File: src/rtl/uart_beacon_tx.sv
// ============================================================================
// uart_beacon_tx
//
// Autonomous UART beacon for board bring-up. After reset it repeats the
// ASCII message "FPGAScope\r\n" on TXD forever. Each repeat ends with a gap
// of GAP_BITS idle bit-times. No other logic talks to this block: a working
// terminal on the host PC shows that the clock, the baud divider and the TX
// pin are all alive.
//
// Parameters:
//   CLKS_PER_BIT  system clock cycles per serial bit (>= 2), default 868
//                 (100 MHz / 115200 baud)
//   GAP_BITS      idle bit-times between message repeats (>= 1), default 16
//
// Ports:
//   clk   input   system clock, all logic on the rising edge
//   rst   input   asynchronous reset, active low
//   TXD   output  serial data, idle high, driven straight from a flop
//
// Optional feature (compile-time macro UART_PARITY_EN):
//   defined    - an even-parity bit follows data bit 7 (11-bit frame)
//   undefined  - plain 8N1 framing (10-bit frame)
// ============================================================================
module uart_beacon_tx #(
    parameter int CLKS_PER_BIT = 868,
    parameter int GAP_BITS     = 16
) (
    input  logic clk,
    input  logic rst,
    output logic TXD
);

    localparam int CNT_W = $clog2(CLKS_PER_BIT);
    localparam int GAP_W = (GAP_BITS > 1) ? $clog2(GAP_BITS) : 1;

    localparam logic [CNT_W-1:0] CNT_LAST  = CNT_W'(CLKS_PER_BIT - 1);
    localparam logic [GAP_W-1:0] GAP_LAST  = GAP_W'(GAP_BITS - 1);
    localparam logic [3:0]       LAST_BYTE = 4'd10;

    typedef enum logic [2:0] {
        IDLE   = 3'd0,
        START  = 3'd1,
        DATA   = 3'd2,
`ifdef UART_PARITY_EN
        PARITY = 3'd3,
`endif
        STOP   = 3'd4,
        GAP    = 3'd5
    } state_t;

`ifdef UART_PARITY_EN
    localparam state_t AFTER_DATA = PARITY;
`else
    localparam state_t AFTER_DATA = STOP;
`endif

    state_t            state;
    state_t            state_next;
    logic [CNT_W-1:0]  baud_cnt;
    logic              tick;
    logic [2:0]        bit_idx;
    logic [2:0]        bit_idx_next;
    logic [3:0]        byte_idx;
    logic [3:0]        byte_idx_next;
    logic [GAP_W-1:0]  gap_cnt;
    logic [GAP_W-1:0]  gap_cnt_next;
    logic [7:0]        cur_byte;
    logic              txd_next;

    // Message ROM: "FPGAScope\r\n"
    function automatic logic [7:0] msg_byte(input logic [3:0] idx);
        logic [7:0] b;
        case (idx)
            4'd0:    b = 8'h46;
            4'd1:    b = 8'h50;
            4'd2:    b = 8'h47;
            4'd3:    b = 8'h41;
            4'd4:    b = 8'h53;
            4'd5:    b = 8'h63;
            4'd6:    b = 8'h6F;
            4'd7:    b = 8'h70;
            4'd8:    b = 8'h65;
            4'd9:    b = 8'h0D;
            4'd10:   b = 8'h0A;
            default: b = 8'h46;
        endcase
        return b;
    endfunction

    // One tick per bit-time. Every state change happens on a tick.
    assign tick = (baud_cnt == CNT_LAST);

    // State register
    always_ff @(posedge clk or negedge rst) begin
        if (!rst) begin
            state <= IDLE;
        end else begin
            state <= state_next;
        end
    end

    // Next-state logic. Unknown encodings fall back to IDLE.
    always_comb begin
        state_next = IDLE;
        case (state)
            IDLE:    state_next = tick ? START : IDLE;
            START:   state_next = tick ? DATA : START;
            DATA: begin
                if (tick && (bit_idx == 3'd7)) begin
                    state_next = AFTER_DATA;
                end else begin
                    state_next = DATA;
                end
            end
`ifdef UART_PARITY_EN
            PARITY:  state_next = tick ? STOP : PARITY;
`endif
            STOP: begin
                if (tick) begin
                    state_next = (byte_idx == LAST_BYTE) ? GAP : START;
                end else begin
                    state_next = STOP;
                end
            end
            GAP: begin
                if (tick && (gap_cnt == GAP_LAST)) begin
                    state_next = START;
                end else begin
                    state_next = GAP;
                end
            end
            default: state_next = IDLE;
        endcase
    end

    // Index updates. The bit index wraps from 7 to 0 by itself, so it is
    // already 0 when the next frame starts. Entering IDLE, which only happens
    // after an illegal encoding, clears all indices so the message restarts.
    always_comb begin
        bit_idx_next  = bit_idx;
        byte_idx_next = byte_idx;
        gap_cnt_next  = gap_cnt;
        if (tick) begin
            case (state)
                DATA: bit_idx_next = bit_idx + 3'd1;
                STOP: byte_idx_next = (byte_idx == LAST_BYTE) ? 4'd0
                                                              : byte_idx + 4'd1;
                GAP:  gap_cnt_next = (gap_cnt == GAP_LAST) ? '0
                                                           : gap_cnt + GAP_W'(1);
                default: ;
            endcase
        end
        if (state_next == IDLE) begin
            bit_idx_next  = 3'd0;
            byte_idx_next = 4'd0;
            gap_cnt_next  = '0;
        end
    end

    // Output logic. TXD is computed from the next state and next indices.
    // It is then registered on the same edge as the state change, so the
    // line changes exactly at bit boundaries.
    always_comb begin
        cur_byte = msg_byte(byte_idx_next);
        txd_next = 1'b1;
        case (state_next)
            START:   txd_next = 1'b0;
            DATA:    txd_next = cur_byte[bit_idx_next];
`ifdef UART_PARITY_EN
            PARITY:  txd_next = ^cur_byte;
`endif
            default: txd_next = 1'b1;
        endcase
    end

    // Baud counter. It restarts on every state entry, so the first bit after
    // reset or after recovery is a full bit-time.
    always_ff @(posedge clk or negedge rst) begin
        if (!rst) begin
            baud_cnt <= '0;
        end else if (tick || (state_next != state)) begin
            baud_cnt <= '0;
        end else begin
            baud_cnt <= baud_cnt + CNT_W'(1);
        end
    end

    // Index registers and the TXD output flop
    always_ff @(posedge clk or negedge rst) begin
        if (!rst) begin
            bit_idx  <= 3'd0;
            byte_idx <= 4'd0;
            gap_cnt  <= '0;
            TXD      <= 1'b1;
        end else begin
            bit_idx  <= bit_idx_next;
            byte_idx <= byte_idx_next;
            gap_cnt  <= gap_cnt_next;
            TXD      <= txd_next;
        end
    end

endmodule

File: config.mk
export PLATFORM = asap7
export DESIGN_NAME = uart_beacon_tx
export DESIGN_NICKNAME = d
export VERILOG_FILES = /design/src/rtl/uart_beacon_tx.sv
export SDC_FILE = /design/constraint.sdc
export NUM_CORES = 1
export LEC_CHECK = 0
export BUFFER_PORTS_ARGS = -buffer_cell BUFx2_ASAP7_75t_R
export CAP_MARGIN = 10
export CORE_AREA = 1 1 7.3 10
export CORNER = TC
export DETAILED_ROUTE_END_ITERATION = 8
export DIE_AREA = 0 0 8.3 11
export PLACE_DENSITY = 0.74
export REMOVE_ABC_BUFFERS = 1
export SLEW_MARGIN = 20
export SYNTH_ARGS = -nofsm -noshare
export SYNTH_HDL_FRONTEND = slang
export SYNTH_SLANG_ARGS = --single-unit
File: constraint.sdc
# times in ps, capacitances in fF
create_clock -name clk -period 670 [get_ports clk]
set_clock_uncertainty 5 [all_clocks]
set_input_delay 67 -clock clk [delete_from_list [all_inputs] [get_ports clk]]
set_output_delay 67 -clock clk [all_outputs]
set_load 0.5 [all_outputs]
File: asap7_excerpts/config.mk
# From asap7/config.mk (excerpt)
# A value set with ?= is a default, which the design's own settings replace.
export DONT_USE_CELLS          = *x1p*_ASAP7* *xp*_ASAP7*
export DONT_USE_CELLS          += SDF* ICG*
export MIN_ROUTING_LAYER       ?= M2
export MIN_CLK_ROUTING_LAYER   ?= M4
export MAX_ROUTING_LAYER       ?= M7
File: asap7_excerpts/tech.lef
# From asap7/lef/asap7_tech_1x_201209.lef (excerpt)
LAYER M1
  TYPE ROUTING ;
  DIRECTION VERTICAL ;
  PITCH 0.036 ;
  WIDTH 0.018 ;
END M1
LAYER M2
  TYPE ROUTING ;
  DIRECTION HORIZONTAL ;
  WIDTH 0.018 ;
  PITCH 0.045 0.036 ;
END M2
LAYER M3
  TYPE ROUTING ;
  DIRECTION VERTICAL ;
  PITCH 0.036 ;
  WIDTH 0.018 ;
END M3
LAYER M4
  TYPE ROUTING ;
  DIRECTION HORIZONTAL ;
  PITCH 0.048 ;
  WIDTH 0.024 ;
END M4
LAYER M5
  TYPE ROUTING ;
  DIRECTION VERTICAL ;
  PITCH 0.048 ;
  WIDTH 0.024 ;
END M5
LAYER M6
  TYPE ROUTING ;
  DIRECTION HORIZONTAL ;
  PITCH 0.064 ;
  WIDTH 0.032 ;
END M6
LAYER M7
  TYPE ROUTING ;
  DIRECTION VERTICAL ;
  PITCH 0.064 ;
  WIDTH 0.032 ;
  TYPE ROUTING ;
  DIRECTION VERTICAL ;
END M7
# From asap7/lef/asap7sc7p5t_28_R_1x_220121a.lef (excerpt)
SITE asap7sc7p5t
  CLASS CORE ;
  SIZE 0.054 BY 0.270 ;
END asap7sc7p5t
File: asap7_excerpts/setRC.tcl
# From asap7/setRC.tcl (excerpt)
# kohm/um and fF/um, for estimates until the routed wires are extracted.
set_layer_rc -layer M2 -resistance 4.62311E-02 -capacitance 1.84542E-01
set_layer_rc -layer M3 -resistance 3.63251E-02 -capacitance 1.53955E-01
set_layer_rc -layer M4 -resistance 2.03083E-02 -capacitance 1.89434E-01
set_layer_rc -layer M5 -resistance 1.93005E-02 -capacitance 1.71593E-01
set_layer_rc -layer M6 -resistance 1.18619E-02 -capacitance 1.76146E-01
set_layer_rc -layer M7 -resistance 1.25311E-02 -capacitance 1.47030E-01
set_wire_rc -signal -resistance 3.23151E-02 -capacitance 1.73323E-01
set_wire_rc -clock -resistance 5.13971E-02 -capacitance 1.44549E-01
File: asap7_excerpts/cells.lib
/* Parts of the Liberty data used for synthesis and timing (excerpt, values as in the source). It
   holds, for a selection of cell families, the type with the most total area after synthesis of run
   1. Some cells of the worst setup path after layout of run 1 are included. Delay tables are given
   for some arcs of that path, cut to the rows and columns near its slews and loads. Units and
   nominal conditions, the same in each file, are given once. Everything else is left out. */
/* asap7/lib/NLDM/asap7sc7p5t_INVBUF_RVT_TT_nldm_220122.lib.gz */
library (asap7sc7p5t_INVBUF_RVT_TT_nldm_211120) {
  delay_model : table_lookup;
  capacitive_load_unit (1,ff);
  leakage_power_unit : "1pW";
  time_unit : "1ps";
  voltage_unit : "1V";
  nom_temperature : 25;
  nom_voltage : 0.7;
  operating_conditions (PVT_0P7V_25C) {
    process : 1;
    temperature : 25;
    voltage : 0.7;
  }
  cell (INVx1_ASAP7_75t_R) {
    area : 0.04374;
    leakage_power () {
      value : 51.1588;
    }
    pin (Y) {
      direction : output;
      function : "!A";
    }
    pin (A) {
      direction : input;
      capacitance : 0.619928;
    }
  }
}
/* asap7/lib/NLDM/asap7sc7p5t_SEQ_RVT_TT_nldm_220123.lib */
library (asap7sc7p5t_SEQ_RVT_TT_nldm_220123) {
  lu_table_template (delay_template_7x7) {
    variable_1 : input_net_transition;
    variable_2 : total_output_net_capacitance;
  }
  cell (DFFASRHQNx1_ASAP7_75t_R) {
    area : 0.37908;
    leakage_power () {
      value : 288.555;
    }
    pin (QN) {
      direction : output;
      function : "IQN";
      timing () {
        related_pin : "CLK";
        timing_sense : non_unate;
        timing_type : rising_edge;
        cell_rise (delay_template_7x7) {
          index_1 ("20, 40, 80, 160");
          index_2 ("1.44, 2.88, 5.76");
          values ( \
            "61.5683, 70.0939, 84.197", \
            "67.1315, 75.668, 89.7751", \
            "75.034, 83.5705, 97.6775", \
            "85.7686, 94.3048, 108.414" \
          );
        }
      }
    }
    pin (CLK) {
      direction : input;
      capacitance : 0.462899;
    }
    pin (D) {
      direction : input;
      capacitance : 0.561679;
    }
    pin (RESETN) {
      direction : input;
      capacitance : 0.73979;
    }
    pin (SETN) {
      direction : input;
      capacitance : 1.07945;
    }
    ff (IQN,IQNN) {
      clear : "!SETN";
      clocked_on : "CLK";
      next_state : "!D";
      preset : "!RESETN";
    }
  }
}
/* asap7/lib/NLDM/asap7sc7p5t_SIMPLE_RVT_TT_nldm_211120.lib.gz */
library (asap7sc7p5t_SIMPLE_RVT_TT_nldm_211120) {
  lu_table_template (delay_template_7x7_x1) {
    variable_1 : input_net_transition;
    variable_2 : total_output_net_capacitance;
  }
  cell (AND2x2_ASAP7_75t_R) {
    area : 0.08748;
    pin (Y) {
      direction : output;
      function : "(A * B)";
      timing () {
        related_pin : "B";
        timing_sense : positive_unate;
        timing_type : combinational;
        cell_fall (delay_template_7x7_x1) {
          index_1 ("10, 20, 40");
          index_2 ("1.44, 2.88");
          values ( \
            "20.6979, 23.8095", \
            "24.3725, 27.4639", \
            "30.8326, 34.0313" \
          );
        }
      }
    }
    pin (A) {
      direction : input;
      capacitance : 0.483326;
    }
    pin (B) {
      direction : input;
      capacitance : 0.526322;
    }
  }
  cell (AND3x1_ASAP7_75t_R) {
    area : 0.08748;
    leakage_power () {
      value : 100.76;
    }
    pin (Y) {
      direction : output;
      function : "(A * B * C)";
    }
    pin (A) {
      direction : input;
      capacitance : 0.589755;
    }
    pin (B) {
      direction : input;
      capacitance : 0.553015;
    }
    pin (C) {
      direction : input;
      capacitance : 0.55229;
    }
  }
  cell (NAND2x1_ASAP7_75t_R) {
    area : 0.08748;
    leakage_power () {
      value : 91.2355;
    }
    pin (Y) {
      direction : output;
      function : "(!A) + (!B)";
      timing () {
        related_pin : "A";
        timing_sense : negative_unate;
        timing_type : combinational;
        cell_fall (delay_template_7x7_x1) {
          index_1 ("40, 80");
          index_2 ("0.72, 1.44, 2.88");
          values ( \
            "13.2224, 16.3091, 21.5071", \
            "16.2852, 20.5129, 27.1652" \
          );
        }
      }
    }
    pin (A) {
      direction : input;
      capacitance : 0.990183;
    }
    pin (B) {
      direction : input;
      capacitance : 0.990331;
    }
  }
  cell (OR3x1_ASAP7_75t_R) {
    area : 0.08748;
    leakage_power () {
      value : 98.7865;
    }
    pin (Y) {
      direction : output;
      function : "(A) + (B) + (C)";
    }
    pin (A) {
      direction : input;
      capacitance : 0.591509;
    }
    pin (B) {
      direction : input;
      capacitance : 0.553062;
    }
    pin (C) {
      direction : input;
      capacitance : 0.553348;
    }
  }
  cell (OR5x1_ASAP7_75t_R) {
    area : 0.11664;
    pin (Y) {
      direction : output;
      function : "(A) + (B) + (C) + (D) + (E)";
      timing () {
        related_pin : "E";
        timing_sense : positive_unate;
        timing_type : combinational;
        cell_fall (delay_template_7x7_x1) {
          index_1 ("10, 20");
          index_2 ("5.76, 11.52");
          values ( \
            "70.1981, 90.7104", \
            "72.0801, 92.6114" \
          );
        }
      }
    }
    pin (A) {
      direction : input;
      capacitance : 0.516661;
    }
    pin (B) {
      direction : input;
      capacitance : 0.469667;
    }
    pin (C) {
      direction : input;
      capacitance : 0.468006;
    }
    pin (D) {
      direction : input;
      capacitance : 0.468636;
    }
    pin (E) {
      direction : input;
      capacitance : 0.505944;
    }
  }
}
# ---- Yosys cells after proc, flatten, opt, wreduce, memory -nomap -nowiden
# Memory sizes are Yosys's and may differ from the RTL's.
# Index checks and enable logic that the tools add are counted.
dict set report totals {
  output_inout_bits 1
  in_bits 2
  n_memories 1
  rom_bits 112
  reg_bits 25
}
dict set report classes {
  n_addsub 4
  n_reduce_logical 8
  n_mux 22
  n_eq_ne 11
  n_lt_le_gt_ge 1
}
# name depth word_bits rd rd_ports_with_merged_regs write_ports line_no
set mem_list {}
lappend mem_list {{(no name shown)} 16 7 1 0 0 73} ;# case (idx)
# operator count
set ops {}
lappend ops {{$mux W4} 8}
lappend ops {{$mux W3} 7}
lappend ops {{$pmux W3 S5} 1}
lappend ops {{$add A10 B1 Y10 const B} 1}
lappend ops {{$eq A10 B10 Y1 const B} 1}
lappend ops {{$mux W10} 1}
lappend ops {{$eq A3 B3 Y1 const B} 3}
lappend ops {{$add A4 B1 Y4 const B} 2}
lappend ops {{$eq A4 B4 Y1 const B} 2}
lappend ops {{$eq A3 B1 Y1 const B} 2}
lappend ops {{$eq A3 B2 Y1 const B} 2}
lappend ops {{$logic_not A3 Y1} 2}
lappend ops {{$lt A3 B4 Y1 const B} 1}
lappend ops {{$reduce_bool A2 Y1} 2}
lappend ops {{$add A3 B1 Y3 const B} 1}
lappend ops {{$bmux W1 S3} 1}
lappend ops {{$ne A3 B3 Y1} 1}
lappend ops {{$logic_and A1 B1 Y1} 2}
lappend ops {{$mux W1} 2}
lappend ops {{$mux W2} 1}
lappend ops {{$pmux W1 S2} 1}
lappend ops {{$reduce_and A2 Y1} 1}
lappend ops {{$logic_or A1 B1 Y1} 1}

# ---- Depth between registers and ports, before layout
# Gate-level depths: netlist of run 1.
# An unclocked memory read counts as a cell.
dict set report depth {
  ltp_word 10
  depth_mapped 11
}

# ---- Worst setup path before layout of run 1
# No wires, ideal clock.
dict set report synth_path {
  path_type {flip-flop to flip-flop}
  from {register baud_cnt[4]}
  to {register TXD}
  path_slack_ps 289.0
  path_buffers 1
  path_stages_with_launch 11
  t_arrival_ps 367.3
  path_cell_list {DFFASRHQNx1 NAND2x1 OR5x1 BUFx3 OR5x1 XNOR2x2 AND2x2 AOI221x1 OR4x1 AND2x2 AO32x1}
}
dict set report synth_between {
  elab_chain_cells 10
  elab_cells_between_ends 20
}
# item line_no
set synth_lines {}
lappend synth_lines {{start: declaration} 59} ;# logic [CNT_W-1:0] baud_cnt;
lappend synth_lines {{start signal: assignment} 184} ;# baud_cnt <= baud_cnt + CNT_W'(1);
lappend synth_lines {{$eq A10 B10 Y1 (*)} 91} ;# assign tick = (baud_cnt == CNT_LAST);
lappend synth_lines {{$logic_and A1 B1 Y1, on equally long branches} {109, 126}}
lappend synth_lines {{$mux W3, on equally long branches} {109, 126}}
lappend synth_lines {{$pmux W3 S5} 105} ;# case (state)
lappend synth_lines {{$logic_not A3 Y1} 153} ;# if (state_next == IDLE) begin
lappend synth_lines {{$mux W4} 153}
lappend synth_lines {{$mem_v2 Z16 W7} --}
lappend synth_lines {{$bmux W1 S3} 168} ;# DATA: txd_next = cur_byte[bit_idx_next];
lappend synth_lines {{$mux W1 (implied by the code)} 168}
lappend synth_lines {{$pmux W1 S2 (*)} 166} ;# case (state_next)
lappend synth_lines {{named net txd_next} 68} ;# logic txd_next;
lappend synth_lines {{end signal: assignment} 199} ;# TXD <= txd_next;
lappend synth_lines {{end: declaration} 30} ;# output logic TXD
# Mark *: on every way through the listed nets, which the timed path passes. The rest lies on a longest branch. The select of a mux whose other input is x is not followed.
# A chain may end at the register's enable or synchronous reset.

# ---- Worst setup path in the final report of run 1
# Same ends and word-level chain as after synthesis.

# ---- The excerpt's cells in the synthesized netlist of run 1
# cell count total_area_um2
set synth_cells_by_type {}
lappend synth_cells_by_type {DFFASRHQNx1 25 9.477}
lappend synth_cells_by_type {AND3x1 18 1.575}
lappend synth_cells_by_type {NAND2x1 18 1.575}
lappend synth_cells_by_type {OR3x1 13 1.137}
lappend synth_cells_by_type {AND2x2 12 1.050}
lappend synth_cells_by_type {INVx1 22 0.962}
lappend synth_cells_by_type {OR5x1 5 0.583}
lappend synth_cells_by_type {{other types (26)} 94 10.410}
lappend synth_cells_by_type {total 207 26.769}

# ---- Worst setup path after layout of run 1, arc by arc
# Loads are pin plus wire capacitance. Wire resistance can move a delay away from a plain table lookup.
dict set report layout_launch {
  path_type {flip-flop to flip-flop}
  launch_clk_at_ps 51.1
}
# cell arc edges input_wire_delay_ps input_slew_ps output_load_fF arc_delay_ps out_arrival_ps
set layout_arcs {}
lappend layout_arcs {DFFASRHQNx1 {CLK -> QN} {rise -> rise} 0.0 44.7 4.07 82.3 133.4}
lappend layout_arcs {NAND2x1 {A -> Y} {rise -> fall} 0.2 50.7 0.61 13.5 147.1}
lappend layout_arcs {OR5x1 {E -> Y} {fall -> fall} 0.0 15.3 6.11 72.2 219.3}
lappend layout_arcs {OR4x1 {A -> Y} {fall -> fall} 0.4 54.7 0.60 43.1 262.9}
lappend layout_arcs {AND3x1 {C -> Y} {fall -> fall} 0.0 13.6 3.26 27.0 289.9}
lappend layout_arcs {NAND2x1 {A -> Y} {fall -> rise} 0.3 26.0 9.34 51.6 341.8}
lappend layout_arcs {INVx1 {A -> Y} {rise -> fall} 1.8 92.8 4.12 41.2 384.8}
lappend layout_arcs {OR4x1 {B -> Y} {fall -> fall} 0.3 50.3 0.60 43.3 428.4}
lappend layout_arcs {AND2x2 {B -> Y} {fall -> fall} 0.0 13.4 0.62 20.2 448.6}
lappend layout_arcs {AO32x1 {A1 -> Y} {fall -> fall} 0.0 7.5 0.71 27.2 475.9}
dict set report layout_path_end {
  t_arrival_ps 476.0
  required_ps 713.0
  path_slack_ps 237.0
}

==> qor.yml, run 1 <==
postCtsSetupRepairBufs: 0
outcome: "finished, final reports clean"
num_rows: 33
yosysMostFrequentCell: "DFFASRHQNx1"
crit_chain: "NAND2x1 > OR5x1 > OR4x1 > AND3x1 > NAND2x1 > INVx1 > OR4x1 > AND2x2 > AO32x1"
required_ps: 713
grt_usage: 0.0639
vdd_drop_max_uv: 872
yosysTopAreaCell: "DFFASRHQNx1"
fin_area_um2: 29.3
wl_m2_um: 162
syn_avg_cell_area_um2: 0.129
p_per_area_mw_per_mm2: 1780
drc: 0
wl_per_cell_um: 1.55
ys_warn_count: 1
netlist_instances: 207
via_per_inst: 6.41
fmax_mhz: 2310
grt_pass1_wl_um: 756
fp.dieArea_um2: 91.3
insertion_delay_ps: 51
setup_tns_ps: 0
gp_congestion: 0.508
wl_m3_um: 257
p_total_w: 0.0000521
cts_sinks: 25
setup_violations: 0
startpoint: "baud_cnt[4]$_DFF_PN0_"
yosysTopAreaCellShare: 0.354
final_max_slew_viol_count: 0
cts_hold_buf: 0
grt_pass1_vias: 1636
critical_path.top_delay_family: "simple AND/OR/NAND/NOR gates"
cts_tree: "done"
cts_htree_levels: 1
ys_ff_latch: 25
drt_pass1_iterations: 4
cts_max_path_buffers: 2
grt_setup_unrepaired: "false"
numPortBuffers: 2
maxCapViolCount: 0
start_util: 0.480
wl_m4_um: 26
synth_common_cells: "DFFASRHQNx1, INVx1, AND3x1, NAND2x1, OR3x1"
p_leak_nw: 22.8
root_buffer: "BUFx2"
layout_min_cycle_time_ps: 433
period_share: 0.646
crit_path_max_incr_delay_ps: 82
grt_max_degree: 26
ys.flop_type: "DFFASRHQNx1"
synthArstFlopShare: 1.00
synth.distinct_cells: 33
cpMaxStageDelayCell: "DFFASRHQNx1"
syn_to_final_growth_pct: 9.53
synthTopCellsByArea: "DFFASRHQNx1, AND3x1, NAND2x1, OR3x1, OR4x1"
r2r-start: "baud_cnt[4]$_DFF_PN0_"
drive_gt1_frac: 0.191
crit_type: "flip-flop to flip-flop"
totalWireLength_um: 452
hold_viol_final: 0
die_h_um: 11
maxSlewHeadroom: 0.658
cp-end-kind: "flip-flop"
grt_overflow: 0
clkTransAtPathRegs_ps: 45
diodes: 0
yosysSeqAreaShare: 0.354
cp.arrival_ps: 476
syn_area_um2: 26.8
dpl.hpwl_um: 349
start_kind: "flip-flop"
ioPinCount: 3
final_antenna_net_count: 0
coreArea_um2: 55.8
drt-initial-drc-count: 46
crit_buf_inv: 1
hold_class: "input port to async pin"
cts_buffers: 3
cp_max_fo: 13
nets: 228
worst_pin_slew_ps: 109
vias: 1864
placed_cell_area_um2: 28.9
cts-resized-gates: 0
fp.dieW_um: 8.30
-- layout make-up --
class                           instances  area [um^2]
Sequential cell                        25         9.48
Tap cell                               66         1.92
Multi-Input combinational cell        147         15.3
Inverter                               22        0.962
Timing Repair Buffer                    2        0.146
Tie cell                               25         1.09
Clock buffer                            4        0.423
Fill cell                             291         26.5
-- registers in the layout, summed over array words and instances, names as in the netlist --
register / flops
state: 3
bit_idx: 3
gap_cnt: 4
baud_cnt: 10
byte_idx: 4
TXD: 1
-- report_power, final --
part	switching, W	internal [W]
sequential	0	0.0000258
clock	0.0000134	0.0000109
combinational	0.00000183	0.0000000834
total	0.0000153	0.0000368
-- metrics by stage --
step	std cells	utilization	setup slack [ps]	hold slack, ps
floorplan	219	-	271	35.3
CTS	291	0.525	239	21.1
global route	291	0.525	225	20.4
finish	291	0.525	237	19.5
global placement	287	0.518	247	69.0
detailed placement	287	0.518	244	70.1
-- metal layers --
layer | up-vias | GRT usage | part of all wire
M1 | 735 | - | -
M6 | 0 | 0 | 0
M3 | 76 | 0.145 | 0.57
M4 | 14 | 0.00875 | 0.058
M7 | - | 0 | 0
M5 | 0 | 0.0139 | 0.013
M2 | 1039 | 0.139 | 0.36
-- kinds of logic (layout without fill, tap and decap cells) --
kind of cell    Yosys count  after routing  synth area share
xor+xnor                  7              7            0.0430
flops                    25             25             0.354
compound gates           33             33             0.155
simple gates            107            107             0.373
buf+inv                  34             28            0.0730
other cells               1             25           0.00163
-- cell usage in the layout (no fill, tap or decap), drive strengths merged --
cell	n
AND2	12
AND3	18
AND4	10
AND5	1
AO21	9
AO211	1
AO22	1
AO31	1
AO32	2
AOI21	3
AOI211	1
AOI22	1
AOI221	1
BUF	6
DFFASRHQN	25
INV	22
NAND2	18
NOR2	10
NOR3	2
OA21	8
OA222	1
OA31	2
OAI21	2
OR2	7
OR3	13
OR4	11
OR5	5
TIEHI	25
XNOR2	4
XOR2	3
-- final timing paths --
path,endpoint,slack (ps),cells after the start
min,gap_cnt[2]$_DFFE_PN0P_,19,1
max reg2reg,TXD$_DFF_PN1_,237,9
min reg2reg,gap_cnt[2]$_DFFE_PN0P_,67,2
max in group asynchronous,TXD$_DFF_PN1_,585,1
min in group clk,gap_cnt[2]$_DFFE_PN0P_,67,2
max,TXD$_DFF_PN1_,237,9
(Power assumes the default switching activity.)
==> run 2: changes to the inputs <==
- clock period: 670 -> 430 ps (I/O delays scaled with it)
==> qor.yml, run 2 (same netlist as run 1, synthesis figures left out) <==
outcome: "finished, final reports clean"
largest_reg_flops: 10
r2r_end: "TXD$_DFF_PN1_"
fp.dieArea_um2: 91.3
num_rows: 33
fmax_mhz: 2480
grt_max_degree: 26
diodes: 0
largest_register: "baud_cnt"
worst_pin_slew_ps: 113
dp.cells: 295
start_kind: "flip-flop"
root_buffer: "BUFx2"
r2r-start: "baud_cnt[0]$_DFF_PN0_"
cp.arrival_ps: 434
crit_type: "flip-flop to flip-flop"
drive_gt1_frac: 0.222
grt_pass1_wl_um: 787
drt-initial-drc-count: 59
rr_worst_depth: 9
cts_sinks: 25
layout_min_cycle_time_ps: 403
r2r_slack_ps: 27
grt.m2_usage: 0.131
fin_area_um2: 30.0
gr-usage-m4: 0.00737
wl_per_cell_um: 1.60
post-route-util: 0.537
hold_class: "input port to async pin"
drt_pass1_iterations: 2
final_antenna_net_count: 0
required_ps: 461
p_leak_nw: 24.3
reg.largest.list: "baud_cnt (10), byte_idx (4), gap_cnt (4)"
grt_setup_unrepaired: "false"
insertion_delay_ps: 52
hold_viol_final: 0
via_per_inst: 6.23
start_util: 0.480
grt_pass1_vias: 1762
clkTransAtPathRegs_ps: 45
setup_violations: 0
mostFrequentLayoutCells: "DFFASRHQNx1, TIEHIx1, INVx1"
cts-resized-gates: 0
cp_max_fo: 9
vias: 1870
grt_busiest_layer: "M3"
maxSlewHeadroom: 0.646
nets: 237
cp-end-kind: "flip-flop"
gp_congestion: 0.505
maxCapViolCount: 0
die_h_um: 11
period_share: 0.937
fp.dieW_um: 8.30
syn_to_final_growth_pct: 12.0
cts_max_path_buffers: 2
numPortBuffers: 2
coreArea_um2: 55.8
cts_htree_levels: 1
final_cells: 300
cts_tree: "done"
dpl.hpwl_um: 375
ioPinCount: 3
grt_overflow: 0
placed_cell_area_um2: 29.6
cts_buffers: 3
holdWs_ps: 10.3
p_per_area_mw_per_mm2: 2480
drc: 0
m3_usage: 0.166
grt_usage: 0.0675
final_max_slew_viol_count: 0
totalWireLength_um: 479
vdd_drop_max_uv: 951
setup_tns_ps: 0
[run 2: cell count changes in the layout (fill, tap and decap cells not counted), sizes merged]
cell and delta:
INV +1, BUF +8
[run 2: final cells by class]
class	instances	area, um^2
Tap cell	66	1.92
Timing Repair Buffer	11	0.919
Clock buffer	3	0.219
Multi-Input combinational cell	147	15.3
Fill cell	327	25.8
Sequential cell	25	9.48
Inverter	22	0.962
Tie cell	25	1.09
Clock inverter	1	0.0875
[run 2: per-layer routing]
metal	vias up	wire length [um]
M6	0	0
M5	0	7
M2	1053	163
M7	-	0
M3	57	287
M4	8	22
M1	752	-
[run 2: report_power, final]
part / internal (W) / total, W / switching, W
Combinational: 0.000000245 / 0.00000321 / 0.00000294
Clock: 0.00000845 / 0.0000309 / 0.0000224
Sequential: 0.0000402 / 0.0000402 / 0
Total: 0.0000489 / 0.0000743 / 0.0000254
[run 2: worst max-delay path by stage]
stage / startpoint / endpoint / cells after the start
after floorplan: byte_idx[2]$_DFF_PN0_ / TXD$_DFF_PN1_ / 9
after global placement: baud_cnt[0]$_DFF_PN0_ / TXD$_DFF_PN1_ / 8
after detailed placement: baud_cnt[0]$_DFF_PN0_ / TXD$_DFF_PN1_ / 9
after CTS: baud_cnt[0]$_DFF_PN0_ / TXD$_DFF_PN1_ / 9
after global routing: baud_cnt[0]$_DFF_PN0_ / TXD$_DFF_PN1_ / 10
final: baud_cnt[0]$_DFF_PN0_ / TXD$_DFF_PN1_ / 9
[run 2: timing repair]
item | 4_1_cts | 5_1_grt
hold endpoints to repair | 24 | 0
hold buffers | 1 | 0
setup buffers | 0 | 0
[run 2: per-stage QoR]
step / setup slack [ps] / total power (W)
final: 27.0 / 0.0000743
after global placement: 39.7 / 0.0000448
after floorplan: 30.9 / 0.0000433
after CTS: 28.8 / 0.0000751
after detailed placement: 35.6 / 0.0000448
after global routing: 15.0 / 0.0000774
[run 2: critical path: stages, from the launching register on]
cell	delay (ps)
DFFASRHQNx1	83
NOR2x1	21
AND4x1	63
AND4x1	57
OR2x2	30
AO21x1	25
AND4x1	33
OR4x1	19
AO211x2	27
AO32x1	23
==> run 3: changes to the inputs <==
- MAX_ROUTING_LAYER: not set -> M5
==> qor.yml, run 3 (same netlist as run 1, synthesis figures left out) <==
dp.cells: 295
cts_sinks: 25
hold_viol_final: 0
cts-resized-gates: 0
nets: 237
grt_max_degree: 26
numPortBuffers: 2
largest_register: "baud_cnt"
largest_reg_flops: 10
diodes: 0
cts_max_path_buffers: 2
cp.arrival_ps: 440
crit_type: "flip-flop to flip-flop"
clkTransAtPathRegs_ps: 46
grt_pass1_vias: 1821
root_buffer: "BUFx2"
reg.largest.list: "baud_cnt (10), byte_idx (4), gap_cnt (4)"
via_per_inst: 6.27
postCtsSetupRepairBufs: 0
gp_congestion: 0.521
wl_per_cell_um: 1.61
final_cells: 300
grt_usage: 0.0900
p_leak_nw: 24.3
holdWs_ps: 8.37
start_util: 0.480
maxCapViolCount: 0
ff_latch_area_um2: 9.48
totalWireLength_um: 484
setup_tns_ps: 0
cp-end-kind: "flip-flop"
num_rows: 33
period_share: 0.951
cp_max_fo: 9
coreArea_um2: 55.8
dpl.hpwl_um: 391
vias: 1882
required_ps: 461
outcome: "finished, final reports clean"
final_max_slew_viol_count: 0
place_ws_ps: 33.4
drive_gt1_frac: 0.222
drt_pass1_iterations: 2
drc: 0
fmax_mhz: 2450
mostFrequentLayoutCells: "DFFASRHQNx1, TIEHIx1, INVx1"
syn_to_final_growth_pct: 12.0
cts_buffers: 3
p_per_area_mw_per_mm2: 2480
cts_htree_levels: 1
start_kind: "flip-flop"
ioPinCount: 3
maxSlewHeadroom: 0.650
final_antenna_net_count: 0
fp.dieW_um: 8.30
drt-initial-drc-count: 41
fillCellCount: 325
hold_class: "input port to async pin"
grt_overflow: 0
vdd_drop_max_uv: 1070
die_h_um: 11
worst_pin_slew_ps: 112
grt_setup_unrepaired: "false"
setup_slack_ps: 21.1
layout_min_cycle_time_ps: 409
p_total_w: 0.0000744
cts_hold_buf: 1
setup_violations: 0
grt_pass1_wl_um: 804
insertion_delay_ps: 52
cts_tree: "done"
multi_input_area_um2: 15.3
fp.dieArea_um2: 91.3
-- run 3: path summary, 6_finish.rpt --
kind | from | cells after the start | slack [ps] | endpoint
min in group clk | gap_cnt[2]$_DFFE_PN0P_ | 2 | 67 | gap_cnt[2]$_DFFE_PN0P_
worst max-delay path | baud_cnt[0]$_DFF_PN0_ | 9 | 21 | TXD$_DFF_PN1_
worst min-delay path | rst | 2 | 8 | byte_idx[3]$_DFF_PN0_
max in group asynchronous | rst | 2 | 357 | TXD$_DFF_PN1_
worst min register to register | gap_cnt[2]$_DFFE_PN0P_ | 2 | 67 | gap_cnt[2]$_DFFE_PN0P_
worst max register to register | baud_cnt[0]$_DFF_PN0_ | 9 | 21 | TXD$_DFF_PN1_
-- run 3: area by class of cell --
cell class	instances	area share
tap	66	0.0642
clock buffer	3	0.00730
inverter	22	0.0321
sequential	25	0.316
multi-input combinational	147	0.510
timing repair buffer	11	0.0306
tie	25	0.0365
clock inverter	1	0.00292
-- run 3: report_power, final --
group | internal (W) | total, W | leakage, nW | switching [W]
Clock | 0.00000846 | 0.0000310 | 0.307 | 0.0000226
Sequential | 0.0000402 | 0.0000402 | 3.79 | 0
Combinational | 0.000000245 | 0.00000319 | 20.2 | 0.00000292
-- run 3: critical path, cell delays in order (launching register included) --
cell	delay, ps
DFFASRHQNx1	84
NOR2x1	22
AND4x1	64
AND4x1	59
OR2x2	31
AO21x1	25
AND4x1	33
OR4x1	19
AO211x2	27
AO32x1	24
-- run 3: per-layer routing --
metal | vias to the layer above | routed length [um] | track usage
M5 | 0 | 5 | 0.0139
M6 | 0 | 0 | -
M3 | 45 | 296 | 0.172
M2 | 1080 | 161 | 0.131
M4 | 5 | 20 | 0.0106
M7 | - | 0 | -
M1 | 752 | - | -
-- run 3: through the flow --
step / cell area, um^2 / utilization
floorplan: 26.8 / -
global placement: 29.6 / 0.530
detailed placement: 29.6 / 0.530
CTS: 30.0 / 0.537
global route: 30.0 / 0.537
finish: 30.0 / 0.537
